$ cat src/rtl/uart_pkg.sv
// Shared constants for the UART transmit arbiter: byte width, requester limit
// and the scheduler state encoding.
package uart_pkg;

    localparam int unsigned BYTE_W  = 8;
    localparam int unsigned MAX_REQ = 8;
    localparam int unsigned IDX_W   = $clog2(MAX_REQ);

    localparam logic [1:0] ST_IDLE      = 2'd0;
    localparam logic [1:0] ST_WAIT_LOW  = 2'd1;
    localparam logic [1:0] ST_WAIT_HIGH = 2'd2;

    typedef enum logic [1:0] {
        S_IDLE      = ST_IDLE,
        S_WAIT_LOW  = ST_WAIT_LOW,
        S_WAIT_HIGH = ST_WAIT_HIGH
    } state_e;

endpackage

$ cat src/rtl/uart_tx_arbiter_rr_pick.sv
// Combinational rotate-priority picker: first set request at or after start_i,
// wrapping modulo N, returned one-hot and as an encoded index.
module rr_pick
    import uart_pkg::*;
#(
    parameter int unsigned N = 4
) (
    input  logic [N-1:0]     req_i,
    input  logic [IDX_W-1:0] start_i,
    output logic [N-1:0]     grant_o,
    output logic [IDX_W-1:0] idx_o
);

    logic [N-1:0]     rot;
    logic [IDX_W-1:0] pos;
    logic [IDX_W:0]   sum;
    logic             found;

    always_comb begin
        rot   = N'({req_i, req_i} >> start_i);
        pos   = '0;
        found = 1'b0;
        // Descending scan so the lowest rotated position wins.
        for (int k = N - 1; k >= 0; k--) begin
            if (rot[k]) begin
                pos   = IDX_W'(k);
                found = 1'b1;
            end
        end
        sum = (IDX_W + 1)'(start_i) + (IDX_W + 1)'(pos);
        if (sum >= (IDX_W + 1)'(N)) begin
            sum = sum - (IDX_W + 1)'(N);
        end
        idx_o   = sum[IDX_W-1:0];
        grant_o = found ? (N'(1) << idx_o) : '0;
    end

endmodule

$ cat src/rtl/uart_tx_arbiter.sv
// Round-robin scheduler sharing one UART transmitter between NUM_REQ byte
// producers, with optional packet lock and idle-timeout lock release.
module uart_tx_arbiter
    import uart_pkg::*;
#(
    parameter int unsigned NUM_REQ      = 4,
    parameter int unsigned LOCK_TIMEOUT = 1023
) (
    input  logic                      clk_i,
    input  logic                      rst_ni,
    input  logic [NUM_REQ-1:0]        req_valid_i,
    input  logic [BYTE_W*NUM_REQ-1:0] req_data_i,
    input  logic [NUM_REQ-1:0]        req_last_i,
    output logic [NUM_REQ-1:0]        req_ready_o,
    output logic [BYTE_W-1:0]         tx_data_o,
    output logic                      tx_en_o,
    input  logic                      tx_done_i,
    output logic                      busy_o,
    output logic [IDX_W-1:0]          owner_o,
    output logic                      lock_o
);

    localparam int unsigned CNT_W = (LOCK_TIMEOUT > 1) ? $clog2(LOCK_TIMEOUT + 1) : 1;

    state_e             state_q;
    logic [IDX_W-1:0]   rr_ptr_q;
    logic [IDX_W-1:0]   owner_q;
    logic               lock_q;
    logic [CNT_W-1:0]   cnt_q;
    logic [BYTE_W-1:0]  tx_data_q;
    logic               tx_en_q;

    logic [NUM_REQ-1:0] owner_mask;
    logic               owner_valid;
    logic [NUM_REQ-1:0] eligible;
    logic [NUM_REQ-1:0] pick_grant;
    logic [IDX_W-1:0]   pick_idx;
    logic               offer;
    logic               accept;
    logic [BYTE_W-1:0]  sel_data;
    logic               sel_last;
    logic [IDX_W-1:0]   next_ptr;
    logic               idle_tick;
    logic               timeout_hit;

    // While locked only the owner may be offered a slot.
    always_comb begin
        owner_mask  = NUM_REQ'(1) << owner_q;
        owner_valid = |(req_valid_i & owner_mask);
        eligible    = lock_q ? (req_valid_i & owner_mask) : req_valid_i;
    end

    rr_pick #(
        .N       (NUM_REQ)
    ) u_pick (
        .req_i   (eligible),
        .start_i (rr_ptr_q),
        .grant_o (pick_grant),
        .idx_o   (pick_idx)
    );

    always_comb begin
        offer       = (state_q == S_IDLE) && tx_done_i && rst_ni;
        req_ready_o = offer ? pick_grant : '0;
        accept      = offer && (|pick_grant);
    end

    always_comb begin
        sel_data = '0;
        sel_last = 1'b0;
        for (int k = 0; k < NUM_REQ; k++) begin
            if (pick_grant[k]) begin
                sel_data = req_data_i[BYTE_W*k +: BYTE_W];
                sel_last = req_last_i[k];
            end
        end
    end

    // Idle cycles are counted only while the owner has nothing to send.
    always_comb begin
        next_ptr    = (owner_q == IDX_W'(NUM_REQ - 1)) ? '0 : owner_q + 1'b1;
        idle_tick   = (LOCK_TIMEOUT != 0) && lock_q && (state_q == S_IDLE) && !owner_valid;
        timeout_hit = idle_tick && (cnt_q == CNT_W'(LOCK_TIMEOUT - 1));
    end

    always_ff @(posedge clk_i or negedge rst_ni) begin
        if (!rst_ni) begin
            state_q   <= S_IDLE;
            rr_ptr_q  <= '0;
            owner_q   <= '0;
            lock_q    <= 1'b0;
            cnt_q     <= '0;
            tx_data_q <= '0;
            tx_en_q   <= 1'b0;
        end else begin
            tx_en_q <= 1'b0;
            case (state_q)
                S_IDLE: begin
                    if (accept) begin
                        tx_data_q <= sel_data;
                        tx_en_q   <= 1'b1;
                        owner_q   <= pick_idx;
                        lock_q    <= !sel_last;
                        cnt_q     <= '0;
                        state_q   <= S_WAIT_LOW;
                    end else if (timeout_hit) begin
                        lock_q   <= 1'b0;
                        rr_ptr_q <= next_ptr;
                        cnt_q    <= '0;
                    end else if (idle_tick) begin
                        cnt_q <= cnt_q + 1'b1;
                    end
                end
                // done must be seen low before its rise can mean "finished".
                S_WAIT_LOW: begin
                    if (!tx_done_i) begin
                        state_q <= S_WAIT_HIGH;
                    end
                end
                S_WAIT_HIGH: begin
                    if (tx_done_i) begin
                        state_q <= S_IDLE;
                        if (!lock_q) begin
                            rr_ptr_q <= next_ptr;
                        end
                    end
                end
                default: state_q <= S_IDLE;
            endcase
        end
    end

    assign tx_data_o = tx_data_q;
    assign tx_en_o   = tx_en_q;
    assign owner_o   = owner_q;
    assign lock_o    = lock_q;
    assign busy_o    = (state_q != S_IDLE) || lock_q;

endmodule

$ cat config.mk
export PLATFORM = ihp-sg13g2
export DESIGN_NAME = uart_tx_arbiter
export DESIGN_NICKNAME = d
export VERILOG_FILES = /design/src/rtl/uart_pkg.sv /design/src/rtl/uart_tx_arbiter_rr_pick.sv /design/src/rtl/uart_tx_arbiter.sv
export SDC_FILE = /design/constraint.sdc
export NUM_CORES = 1
export LEC_CHECK = 0
export ABC_AREA = 1
export BUFFER_PORTS_ARGS = -buffer_cell sg13g2_buf_2
export CORE_MARGIN = 18
export CORE_UTILIZATION = 50
export CTS_CLUSTER_SIZE = 7
export DETAILED_ROUTE_END_ITERATION = 6
export GPL_TIMING_DRIVEN = 0
export HOLD_SLACK_MARGIN = 0.03
export PLACE_DENSITY = 0.8
export SYNTH_ARGS = -nofsm -noshare
export SYNTH_HDL_FRONTEND = slang
export SYNTH_SLANG_ARGS = --single-unit
$ cat constraint.sdc
create_clock -name clk_i -period 3.7 [get_ports clk_i]
set_clock_uncertainty 0.15 [all_clocks]
set_input_delay 0.185 -clock clk_i [delete_from_list [all_inputs] [get_ports clk_i]]
set_output_delay 0.185 -clock clk_i [all_outputs]
set_load 0.01 [all_outputs]
### After elaboration in Yosys (flattened, before gate mapping)

Index checks and enable logic that the tools add are counted.

| word-level totals | value |
|---|---|
| word-level logic and storage cells | 84 |
| bits of input ports | 43 |
| register bits | 28 |

| operators by class | value |
|---|---|
| order comparisons | 1 |
| shift-type cells | 3 |
| multiplexer cells | 37 |
| equality and inequality tests | 10 |
| reduce and logical (&&, ||, !) cells | 21 |
| bitwise gates (word level) | 1 |
| $add $sub $neg | 4 |

Operators with widths:

| cell | number |
|---|---|
| 2-to-1 mux 8 bit | 4 |
| 2-to-1 mux 10 bit | 3 |
| 2-to-1 mux 3 bit | 6 |
| 2-to-1 mux 2 bit | 7 |
| 2-to-1 mux 1 bit | 12 |
| 2-to-1 mux 4 bit | 3 |
| inequality test 2 bit, second input constant | 6 |
| adder 10 x 1 -> 10 bit, second input constant | 1 |
| == test 10 bit, second input constant | 1 |
| OR reduction 4 bit | 2 |
| left shift 1 x 3 -> 4 bit, first input constant | 2 |
| >> shifter 8 x 3 -> 4 bit | 1 |
| logical AND 1 bit | 6 |
| one-hot mux 2 bit (3 select lines) | 1 |
| one-hot mux 3 bit (2 select lines) | 1 |
| AND reduction 2 bit | 3 |
| nonzero test 2 bit | 3 |
| AND reduction 5 bit | 1 |
| adder 3 x 2 -> 4 bit | 1 |
| AND 4 bit | 1 |
| >= comparator 4 x 3 -> 1 bit, second input constant | 1 |
| adder 3 x 1 -> 3 bit, second input constant | 1 |
| == test 3 x 2 -> 1 bit, second input constant | 1 |
| AND reduction 3 bit | 1 |
| other kinds (7) | 8 |

### Depth between registers and ports, before layout

Gate-level depths: netlist of the first run.

| logic depth | value |
|---|---|
| depth after elaboration | 19 |
| mapped depth | 18 |
| gate-level depth less buffers | 18 |

### By module

From an unflattened synthesis of the first run, not the netlist that was laid out.

| second synthesis, totals | value |
|---|---|
| cell total of the unflattened synthesis | 316 |
| area total of the unflattened synthesis | 3840.5 um^2 |

By module, submodules not included:

| module | times used | cells an instance | area an instance (um^2) | sequential area each (um^2) |
|---|---|---|---|---|
| uart_tx_arbiter | 1 | 254 | 3259.9 | 1371.7 |
| rr_pick | 1 | 62 | 580.6 | 0.0 |

### Least setup slack after synthesis of the first run

OpenSTA, ideal clock, no wires.

| timing path | value |
|---|---|
| kind | register to register |
| start | reg owner_q[0] (netlist: owner_o[0]) |
| end | reg tx_data_q[1] (netlist: tx_data_o[1]) |
| data arrival time | 1.497 ns |
| cell stages (with the launch flop) | 15 |
| slack | 1.933 ns |
| period minus slack after synthesis | 1.767 ns |
| buffers on the path | 0 |
| setup time | 0.120 ns |
| path through | dfrbpq_1 > nand3_1 > nand2_1 > nand2_2 > nand2_2 > nand2_1 > nand2_1 > nand2_1 > nand2_2 > nand3_1 > xnor2_1 > nand2_2 > o21ai_1 > nor2_1 > nor2_1 |

| on the way | value |
|---|---|
| longest elaborated chain between the ends | 17 |
| elaborated cells between the ends (all ways) | 25 |

Ends and longest elaborated chain:

| item | RTL line | RTL |
|---|---|---|
| start: declaration | uart_tx_arbiter.sv:27 | `logic [IDX_W-1:0] owner_q;` |
| start signal: assignment | uart_tx_arbiter.sv:102 | `owner_q <= pick_idx;` |
| left shift 1 x 3 -> 4 bit (*) | uart_tx_arbiter.sv:48 | `owner_mask = NUM_REQ'(1) << owner_q;` |
| AND 4 bit (*) | uart_tx_arbiter.sv:50 | `eligible = lock_q ? (req_valid_i & owner_mask) : req_valid_i;` |
| 2-to-1 mux 4 bit (*) | uart_tx_arbiter.sv:50 |  |
| >> shifter 8 x 3 -> 4 bit (*) | uart_tx_arbiter_rr_pick.sv:20 | `rot = N'({req_i, req_i} >> start_i);` |
| 2-to-1 mux 2 bit (4 in a row) | uart_tx_arbiter_rr_pick.sv:25 | `if (rot[k]) begin` |
| adder 3 x 2 -> 4 bit | uart_tx_arbiter_rr_pick.sv:30 | `sum = (IDX_W + 1)'(start_i) + (IDX_W + 1)'(pos);` |
| >= comparator 4 x 3 -> 1 bit or subtractor 3 bit (tied branches) | uart_tx_arbiter_rr_pick.sv:31, uart_tx_arbiter_rr_pick.sv:32 |  |
| 2-to-1 mux 3 bit | uart_tx_arbiter_rr_pick.sv:31 | `if (sum >= (IDX_W + 1)'(N)) begin` |
| left shift 1 x 3 -> 4 bit | uart_tx_arbiter_rr_pick.sv:35 | `grant_o = found ? (N'(1) << idx_o) : '0;` |
| 2-to-1 mux 4 bit (*) | uart_tx_arbiter_rr_pick.sv:35 |  |
| 2-to-1 mux 8 bit (4 in a row) | uart_tx_arbiter.sv:72 | `if (pick_grant[k]) begin` |
| end signal: assignment | uart_tx_arbiter.sv:100 | `tx_data_q <= sel_data;` |
| end: declaration | uart_tx_arbiter.sv:30 | `logic [BYTE_W-1:0] tx_data_q;` |

Every way passes the cells marked *; elsewhere a longest branch is shown, timed or not.
A chain may end at the register's enable or synchronous reset.

### Worst setup path in the final report of the first run

| timing path | value |
|---|---|
| start | reg owner_q[1] (netlist: owner_o[1]) |
| end | out req_ready_o[3] |

| on the way | value |
|---|---|
| longest elaborated chain between the ends | 14 |
| elaborated cells between the ends (all ways) | 19 |

Ends and longest elaborated chain:

| item | RTL line | RTL |
|---|---|---|
| left shift 1 x 3 -> 4 bit (*) | uart_tx_arbiter.sv:48 |  |
| AND 4 bit (*) | uart_tx_arbiter.sv:50 |  |
| 2-to-1 mux 4 bit (*) | uart_tx_arbiter.sv:50 |  |
| >> shifter 8 x 3 -> 4 bit (*) | uart_tx_arbiter_rr_pick.sv:20 |  |
| 2-to-1 mux 2 bit (4 in a row) | uart_tx_arbiter_rr_pick.sv:25 |  |
| adder 3 x 2 -> 4 bit | uart_tx_arbiter_rr_pick.sv:30 |  |
| >= comparator 4 x 3 -> 1 bit or subtractor 3 bit (tied branches) | uart_tx_arbiter_rr_pick.sv:31, uart_tx_arbiter_rr_pick.sv:32 |  |
| 2-to-1 mux 3 bit | uart_tx_arbiter_rr_pick.sv:31 |  |
| left shift 1 x 3 -> 4 bit | uart_tx_arbiter_rr_pick.sv:35 |  |
| 2-to-1 mux 4 bit (*) | uart_tx_arbiter_rr_pick.sv:35 |  |
| 2-to-1 mux 4 bit (*) | uart_tx_arbiter.sv:64 | `req_ready_o = offer ? pick_grant : '0;` |
| end: declaration | uart_tx_arbiter.sv:14 | `output logic [NUM_REQ-1:0] req_ready_o,` |

Marked as above.

==> impl_metrics.csv, run 1 <==
group,metric,value,unit
placed_design,io_buffer_count,59,
synth,synth-warning-count,1,
timing,setup_ws,1.253,ns
synth,synth-xor-area-share,1.724,%
worst_hold_path,hp-class,"primary input to register",
route,routed-via-count,1974,
floorplanning,pin_count,61,
synth,syn-mean-instance-area,12.25,sq um
global_route,antenna_found_initial,0,
timing,slew_viol_final,0,
timing,rsz0062_at_grt,"no",
floorplanning,num_rows,21,
floorplanning,die_y,118.1,um
synth,synth_compound_area_share,7.704,%
job,cap_violations,0,
cts,cts_tree,"done",
critical_path,crit_chain,"nand3_1 > nand2_1 > nand2_2 > nand2_2 > nand2_1 > nand2_1 > nor2_2 > nand3_1 > inv_1 > nor2_2 > buf_1 > buf_1 > buf_1 > nand3_1 > nor2_1 > buf_2",
synth,synth_comb_area_leader,"simple AND/OR/NAND/NOR gates",
run_status,status,"finished clean",
timing,hold_violations,0,
layout,syn_to_final_growth,20.58,%
route,first_pass_iters,4,
timing,layout_min_cycle_time,2.447,ns
route,ant_nets,0,
synth,synth_top_cell_area_share,39.28,%
cts,cts.sinks,27,
cts,clk_latency,0.19,ns
cts,post-cts-setup-buffer-count,0,
critical_path,cp.required,3.37,ns
placed_design,gp_congestion,0.6005,
placed_design,dpl.hpwl,6.285,mm
global_route,grt_pass1_vias,2050,
placed_design,pre_cts_slack,1.406,ns
cts,clockBufferDepth,2,
timing,tns,0,ns
cts,clkTransAtPathRegs,0.05,ns
synth,synth_simple_gate_area_share,44.45,%
timing,holdWs,0.06848,ns
synth,synth.area.top_cells,"dfrbpq_1 39%, nand3_1 13%, nand2_1 12%",
route,wl_per_cell,21.52,um
route,via_per_inst,5.624,
critical_path,cp_max_fo,8,
synth,syn_area,3368,sq um
cts,cts_made_buffers,5,
floorplanning,start_util,51.99,%
synth,synth_mux_area_share,0,%
synth,synthDistinctLibCells,26,
cts,ctsRootBufferMaster,"buf_4",
layout,nFillCells,384,
global_route,overflow,0,
floorplanning,dieArea,13940,sq um
timing,worst_slew_pin_slew,0.3692,ns
synth,synth_cells,275,
timing,setup_violations,0,
timing,relSlewSlack,85.28,%
critical_path,worstSetupStartpointType,"register",
critical_path,cp_slowest_cell,"dfrbpq_1",
layout,n_antenna_cell,0,
critical_path,path_class,"register to primary output",
critical_path,slowest_delay,0.29,ns
synth,synth_fp_nets,318,
floorplanning,nWellTaps,0,
critical_path,end_kind,"primary output",
floorplanning,core,6477,sq um
timing,drv_fanout,0,
cts,cts_resized,0,
floorplanning,die_x,118.1,um
critical_path,arrival,2.11,ns
layout,layout-drive-gt1-share,23.36,%
cts,hold_buffers,0,
layout,fin_nets,395,
route,routed_wl,7.555,mm
global_route,grt_pass1_wl,12.21,mm
route,drc,0,
synth,synth-seq-area-share,39.28,%
timing,fmax,0.4086,GHz
synth,ys_seq_elements,27,
route,drt_first_iter_violations,91,
synth,synth_top_area_cell,"dfrbpq_1",
placed_design,placed_area,3983,sq um
global_route,grt_start_max_net_pins,9,
cts,htreeDepth,2,
global_route,grtUsageTotal,7.785,%
layout,final_area,4061,sq um
timing,finalCritPeriodShare,66.14,%
## layout by cell type, fill, tap and decap left out, types with 11 or more instances in the layout
cell and n:
buf_2 61, inv_1 24, nand2_1 57, buf_1 14, a21oi_1 11, nand3_1 50, o21ai_1 15, nor3_1 14
nor2_1 35, dfrbpq_1 27
## critical path, delay by kind of cell (launching register included)
kind	cells	cell delay, ns
flip-flops	1	0.29
buffers and inverters	5	0.71
AND/OR/NAND/NOR	11	0.93
## registers in the layout (all words and copies together) (netlist names)
name       flops
state_q        2
tx_en_o        1
tx_data_o      8
owner_o        2
lock_o         1
cnt_q         10
rr_ptr_q       3
## final cells by class
| type | instances | area [sq um] | share of cell area [%] |
|---|---|---|---|
| buffer | 5 | 39.92 | 0.9830 |
| timing repair buffer | 70 | 615.1 | 15.15 |
| sequential | 27 | 1323 | 32.57 |
| tie | 1 | 7.258 | 0.1787 |
| clock inverter | 1 | 5.443 | 0.1340 |
| multi-input combinational | 212 | 1814 | 44.68 |
| inverter | 30 | 183.3 | 4.513 |
| clock buffer | 5 | 72.58 | 1.787 |
## per-stage QoR
| stage | util [%] | instances |
|---|---|---|
| after floorplan | - | 275 |
| after global placement | 60.25 | 334 |
| after detailed placement | 61.48 | 345 |
| after CTS | 62.69 | 351 |
| after global routing | 62.69 | 351 |
| final | 62.69 | 351 |
## layer usage
| metal | routed length, um | up-vias | part of all wire, % | track usage (%) |
|---|---|---|---|---|
| Metal1 | - | 1082 | - | - |
| Metal2 | 3700 | 864 | 49 | 18.59 |
| Metal3 | 3729 | 28 | 49 | 13.19 |
| Metal4 | 125 | 0 | 1.7 | 0 |
| Metal5 | 0 | - | 0 | 0 |
## kinds of logic after synthesis
| group | count (synthesis) |
|---|---|
| and+or+nand+nor | 180 |
| xor gates and xnor gates | 4 |
| DFF | 27 |
| buffers and inverters | 35 |
| other | 1 |
| AOI/OAI and AO/OA | 28 |
## worst paths after layout
kind | from | end | slack (ns) | depth (start not counted)
worst max register to register | owner_o[1] | cnt_q[0] | 1.49 | 15
worst max-delay path | owner_o[1] | req_ready_o[3] | 1.25 | 16
min in group asynchronous | rst_ni | state_q[1] | 0.21 | 2
worst min-delay path | tx_done_i | state_q[1] | 0.07 | 3
worst min register to register | rr_ptr_q[2] | rr_ptr_q[2] | 0.16 | 1
max in group asynchronous | rst_ni | cnt_q[5] | 2.62 | 4
## synthesized netlist by cell type, drive strengths merged
master	n
a22oi	1
nand3	50
xnor2	3
a21o	1
nor2	38
o21ai	15
xor2	1
nor4	1
nor3	14
nor2b	7
nand4	4
inv	30
a21oi	11
and2	1
tielo	1
nand2	62
nand2b	2
buf	5
and3	1
dfrbpq	27
Power of run 1 is left out: the tool's default activity adds up to more than one toggle a clock period on the data nets, which glitch-free logic cannot reach.
==> inputs of run 2 (changes only) <==
- ABC_AREA: 1 -> 0
- clock period: 3.7 -> 2.3 ns (I/O delays scaled with it)
==> impl_metrics.csv, run 2 <==
group,metric,value,unit
synth,synth-warning-count,1,
route,routed-via-count,1927,
route,first_pass_iters,4,
global_route,grt_pass1_wl,12.19,mm
floorplanning,core,6554,sq um
floorplanning,start_util,52.44,%
floorplanning,die_y,118.9,um
route,ant_nets,0,
cts,cts_made_buffers,5,
synth,synthDistinctLibCells,35,
synth,synth-seq-area-share,38.50,%
critical_path,slowest_delay,0.23,ns
synth,synth_compound_area_share,14.03,%
timing,worst_slew_pin_slew,0.3562,ns
synth,synth_cells,218,
critical_path,cp_top_family,"buffers and inverters",
floorplanning,num_rows,21,
synth,netlist_top_cells_count,"29 x nand2_1, 27 x dfrbpq_1, 17 x mux2_1, 17 x nor2_1, 15 x a22oi_1",
power_and_ir_drop,p_per_area,561.4,nW/um^2
synth,synth.most_common_cell,"nand2_1",
layout,layout-drive-gt1-share,30.00,%
synth,synthFlopType,"dfrbpq_1",
placed_design,pre_cts_slack,-0.1000,ns
cts,cts_tree,"done",
power_and_ir_drop,clockPowerShare,7.6,%
global_route,overflow,0,
layout,n_antenna_cell,0,
route,wl_metal4,217,um
power_and_ir_drop,p_int,1617,uW
timing,finalCritPeriodShare,95.90,%
worst_hold_path,min_to,"tx_data_o[3]",
global_route,grt_start_max_net_pins,9,
critical_path,path_common_cell,"buf_2",
floorplanning,dieArea,14140,sq um
synth,synth_top_cell_area_share,38.50,%
critical_path,crit_chain,"buf_16 > mux2_1 > a221oi_1 > nand3_1 > a21oi_1 > or2_1 > buf_8 > buf_2 > buf_4 > buf_2 > nor3_1 > buf_2",
route,via_per_inst,6.216,
timing,slew_viol_final,0,
global_route,grtUsageTotal,7.655,%
floorplanning,die_x,118.9,um
placed_design,dpl.hpwl,6.057,mm
synth,syn_area,3436,sq um
cts,clk_latency,0.20,ns
critical_path,r2r_start,"rr_ptr_q[0]",
placed_design,gp_congestion,0.5818,
floorplanning,pin_count,61,
power_and_ir_drop,p_total,2411,uW
timing,fmax,0.4534,GHz
cts,clockBufferDepth,2,
critical_path,arrival,1.94,ns
job,cap_violations,0,
critical_path,cp_max_fo,8,
timing,hold_violations,0,
cts,ctsRootBufferMaster,"buf_4",
critical_path,cp_slowest_cell,"a221oi_1",
power_and_ir_drop,p_sw_share,32.94,%
route,drc,0,
power_and_ir_drop,power_leakage,0.1681,uW
layout,syn_to_final_growth,24.97,%
critical_path,path_buf_inv,6,
critical_path,cp.required,2.04,ns
power_and_ir_drop,peakVddDrop,3.859,mV
critical_path,regToRegSetupSlack,0.20,ns
synth,syn-mean-instance-area,15.76,sq um
synth,synth_comb_area_leader,"simple AND/OR/NAND/NOR gates",
power_and_ir_drop,power_frac_comb,54.3,%
timing,tns,0,ns
synth,synth-xor-area-share,3.380,%
placed_design,io_buffer_count,59,
power_and_ir_drop,p_seq_share,38.1,%
critical_path,reg2reg_to,"cnt_q[6]",
route,metal3_length,3.539,mm
cts,clkTransAtPathRegs,0.05,ns
route,routed_wl,7.802,mm
timing,drv_fanout,0,
run_status,status,"finished clean",
layout,final_cell_mix,"65 x buf_2, 29 x nand2_1, 27 x dfrbpq_1, 20 x buf_1",
critical_path,path_class,"register to primary output",
synth,synth_top_area_cell,"dfrbpq_1",
layout,largest_reg_flops,10,
cts,cts.sinks,27,
timing,holdWs,0.03929,ns
synth,synth.area.top_cells,"dfrbpq_1 38%, mux2_1 9.0%, nand2_1 6.1%",
timing,layout_min_cycle_time,2.206,ns
timing,rsz0062_at_grt,"yes",
global_route,antenna_found_initial,0,
worst_hold_path,min-delay-start,"req_data_i[3]",
layout,stdcell_count,310,
cts,htreeDepth,2,
timing,setup_ws,0.09433,ns
synth,ys_seq_elements,27,
layout,fin_nets,354,
layout,final_common_cell,"buf_2",
synth,synth_fp_nets,261,
timing,setup_violations,0,
critical_path,worstSetupStartpointType,"register",
worst_hold_path,hold_depth,4,
synth,synth_simple_gate_area_share,24.13,%
timing,relSlewSlack,85.79,%
synth,synth_mux_area_share,12.99,%
critical_path,end_kind,"primary output",
worst_hold_path,hp-class,"primary input to register",
route,wl_per_cell,25.17,um
critical_path,worst-r2r-cell-count,13,
placed_design,dp_cells,292,
route,drt_first_iter_violations,113,
route,wl_metal2,4.040,mm
global_route,grt_pass1_vias,1994,
floorplanning,nWellTaps,0,
layout,top_register,"cnt_q",
power_and_ir_drop,p_sw,794.2,uW
[run 2: changes by cell type in the layout (fill, tap and decap cells not counted), moves of 9 or more]
cell / delta
a22oi_1: +14
mux2_1: +17
nor3_1: -9
inv_1: -17
nand3_1: -40
nand2_1: -28
nor2_1: -18
[run 2: area by class of cell]
cell class / instances / area, sq um
inverters: 8 / 50.80
multi-input cells: 172 / 1882
repair buffers: 86 / 772.9
tie cells: 1 / 7.258
plain buffers: 10 / 181.4
clock buffers: 5 / 72.58
flip-flops and latches: 27 / 1323
clock inverters: 1 / 5.443
fillers: 335 / 2259
[run 2: cell families after synthesis]
logic type / Yosys count
other cells: 1
compound gates: 45
flops: 27
simple gates: 96
xor+xnor: 8
mux: 23
buf+inv: 18
[run 2: how the worst max path moves through the flow]
stage | from | end | slack (ns) | cells after the start
after floorplan | rr_ptr_q[0] | cnt_q[6] | 0.63 | 11
after global placement | rr_ptr_q[0] | cnt_q[6] | 0.40 | 11
after detailed placement | owner_o[0] | cnt_q[6] | -0.10 | 14
after CTS | owner_o[0] | req_ready_o[1] | 0.02 | 13
after global routing | rr_ptr_q[0] | req_ready_o[1] | -0.01 | 12
final | rr_ptr_q[0] | req_ready_o[1] | 0.09 | 12
[run 2: repair_timing]
item,CTS,global route
hold endpoints to repair,2,0
setup endpoints to repair,15,7
hold buffers,1,0
gates resized for setup,4,9
setup buffers,3,8
pin swaps,2,7
[run 2: worst reg2reg max path, stage by stage (launching register included)]
cell	delay (ns)
dfrbpq_1	0.22
buf_16	0.09
mux2_1	0.18
a221oi_1	0.23
nand3_1	0.15
a21oi_1	0.12
or2_1	0.12
buf_8	0.08
buf_2	0.13
inv_4	0.04
buf_1	0.15
o21ai_1	0.15
xor2_1	0.13
nor2_1	0.04
[run 2: power groups by stage]
stage          Combinational [uW]  Clock (uW)  Sequential, uW
6_report                     1310         183             917
5_1_grt                      1410         204             930
4_1_cts                      1240         187             917
3_5_place_dp                 1210           0             925
3_3_place_gp                 1140           0             930
2_1_floorplan                 868           0             934
[run 2: per-stage QoR]
step	area [sq um]	utilization, %
after floorplan	3436	-
after global placement	3972	60.60
after detailed placement	4081	62.26
after CTS	4204	64.15
after global routing	4295	65.53
final	4295	65.53
[run 2: layer usage]
layer   share of wire (%)  track usage [%]
Metal2                 52            19.01
Metal3                 45            12.40
Metal4                2.8                0
Metal5              0.051                0
No activity file was read; power rests on OpenSTA's default activity.
==> inputs of run 3 (changes only) <==
- CORE_UTILIZATION: 50 -> 40
- PLACE_DENSITY: 0.8 -> not set
==> impl_metrics.csv, run 3 (same netlist as run 2, synthesis figures left out) <==
group,metric,value,unit
floorplanning,nWellTaps,0,
global_route,grtUsageTotal,6.548,%
route,metal3_length,3.586,mm
layout,fin_nets,353,
critical_path,worstSetupStartpointType,"register",
power_and_ir_drop,power_leakage,0.2802,uW
route,routed-via-count,1822,
critical_path,worst-r2r-cell-count,12,
layout,nFillCells,492,
timing,slew_viol_final,0,
route,ant_nets,0,
critical_path,cp_slowest_cell,"dfrbpq_1",
placed_design,gp_congestion,0.5529,
global_route,antenna_found_initial,0,
critical_path,regToRegSetupSlack,0.17,ns
cts,clkTransAtPathRegs,0.05,ns
route,wl_metal2,4.027,mm
route,first_pass_iters,4,
floorplanning,start_util,41.10,%
critical_path,path_class,"register to primary output",
critical_path,cp.required,2.04,ns
layout,multi_input_area,1882,sq um
cts,cts_made_buffers,5,
global_route,grt_pass1_vias,1923,
critical_path,end_kind,"primary output",
worst_hold_path,hp-class,"primary input to register",
layout,final_common_cell,"buf_2",
route,drt_first_iter_violations,93,
layout,layout-drive-gt1-share,30.10,%
critical_path,slowest_delay,0.22,ns
critical_path,arrival,1.90,ns
placed_design,dpl.hpwl,6.054,mm
run_status,status,"finished clean",
cts,ctsRootBufferMaster,"buf_4",
route,via_per_inst,5.896,
floorplanning,pin_count,61,
floorplanning,die_x,128.7,um
route,drc,0,
layout,largest_reg_flops,10,
cts,cts_tree,"done",
timing,drv_fanout,0,
critical_path,path_buf_inv,6,
layout,stdcell_count,309,
floorplanning,die_y,128.7,um
layout,top_register,"cnt_q",
timing,finalCritPeriodShare,94.05,%
layout,final_cell_mix,"66 x buf_2, 29 x nand2_1, 27 x dfrbpq_1, 17 x nor2_1, 17 x mux2_1",
job,cap_violations,0,
timing,setup_violations,0,
floorplanning,core,8361,sq um
global_route,grt_pass1_wl,11.97,mm
floorplanning,dieArea,16560,sq um
global_route,overflow,0,
layout,n_antenna_cell,0,
critical_path,worst-path-stages,12,
route,wl_metal4,62,um
critical_path,cp_max_fo,8,
timing,rsz0062_at_grt,"no",
layout,seq_area,1323,sq um
timing,worst_slew_pin_slew,0.3778,ns
timing,layout_min_cycle_time,2.163,ns
cts,cts.sinks,27,
timing,tns,0,ns
critical_path,crit_chain,"buf_8 > buf_4 > nor2b_2 > a22oi_1 > a221oi_1 > buf_1 > and3_1 > or3_1 > buf_4 > buf_2 > and2_1 > buf_2",
floorplanning,num_rows,24,
cts,clockBufferDepth,2,
cts,clk_latency,0.20,ns
placed_design,io_buffer_count,59,
worst_hold_path,hold_depth,4,
route,wl_per_cell,24.84,um
layout,syn_to_final_growth,25.40,%
placed_design,dp_cells,292,
cts,htreeDepth,2,
critical_path,cp_top_family,"buffers and inverters",
power_and_ir_drop,p_per_area,555.5,nW/um^2
route,routed_wl,7.676,mm
timing,fmax,0.4623,GHz
timing,hold_violations,0,
power_and_ir_drop,peakVddDrop,8.683,mV
global_route,grt_start_max_net_pins,9,
timing,relSlewSlack,84.93,%
==> run 3: area by class of cell <==
cell class	instances	share of cell area, %
Clock buffer	5	1.684
Tie cell	1	0.1684
Multi-Input combinational cell	172	43.66
Sequential cell	27	30.69
Timing Repair Buffer	85	18.27
Clock inverter	1	0.1263
Buffer	10	4.211
Inverter	8	1.179
==> run 3: worst min-delay path: stages <==
cell     delay [ns]
buf_2          0.06
mux2_1         0.10
nand2_1        0.04
nand2_1        0.04
==> run 3: timing repair <==
action,4_1_cts,5_1_grt
hold endpoints to repair,3,0
hold buffers,4,0
pin swaps,4,3
setup buffers,5,2
resized for setup,6,6
setup endpoints to repair,4,4
==> run 3: power by group <==
part | switching [uW] | internal [uW]
combinational | 603 | 690
clock | 100 | 81.8
sequential | 78.3 | 840
total | 782 | 1610
==> run 3: path summary, 6_finish.rpt <==
check	end	start
setup / recovery	req_ready_o[2]	owner_o[0]
hold / removal	tx_data_o[3]	req_data_i[19]
setup reg to reg	tx_data_o[0]	owner_o[0]
hold reg to reg	owner_o[1]	owner_o[1]
max in group asynchronous	tx_data_o[3]	rst_ni
min in group asynchronous	rr_ptr_q[2]	rst_ni
==> run 3: per-layer routing <==
metal / part of all wire [%] / global-route usage [%]
Metal3: 47 / 10.94
Metal4: 0.81 / 0
Metal5: 0 / 0
Metal2: 52 / 15.79
==> run 3: metrics by stage <==
stage / hold WS, ns / instance area (sq um) / total power, uW / utilization [%] / setup WS, ns
after floorplan: 0.02085 / 3436 / 1803 / - / 0.6337
after global placement: 0.1165 / 3972 / 2083 / 47.50 / 0.3710
final: 0.03967 / 4309 / 2394 / 51.54 / 0.1370
after global routing: 0.03314 / 4309 / 2539 / 51.54 / 0.002828
after CTS: 0.03119 / 4273 / 2373 / 51.11 / 0.03342
after detailed placement: 0.1174 / 4081 / 2144 / 48.81 / 0.03371
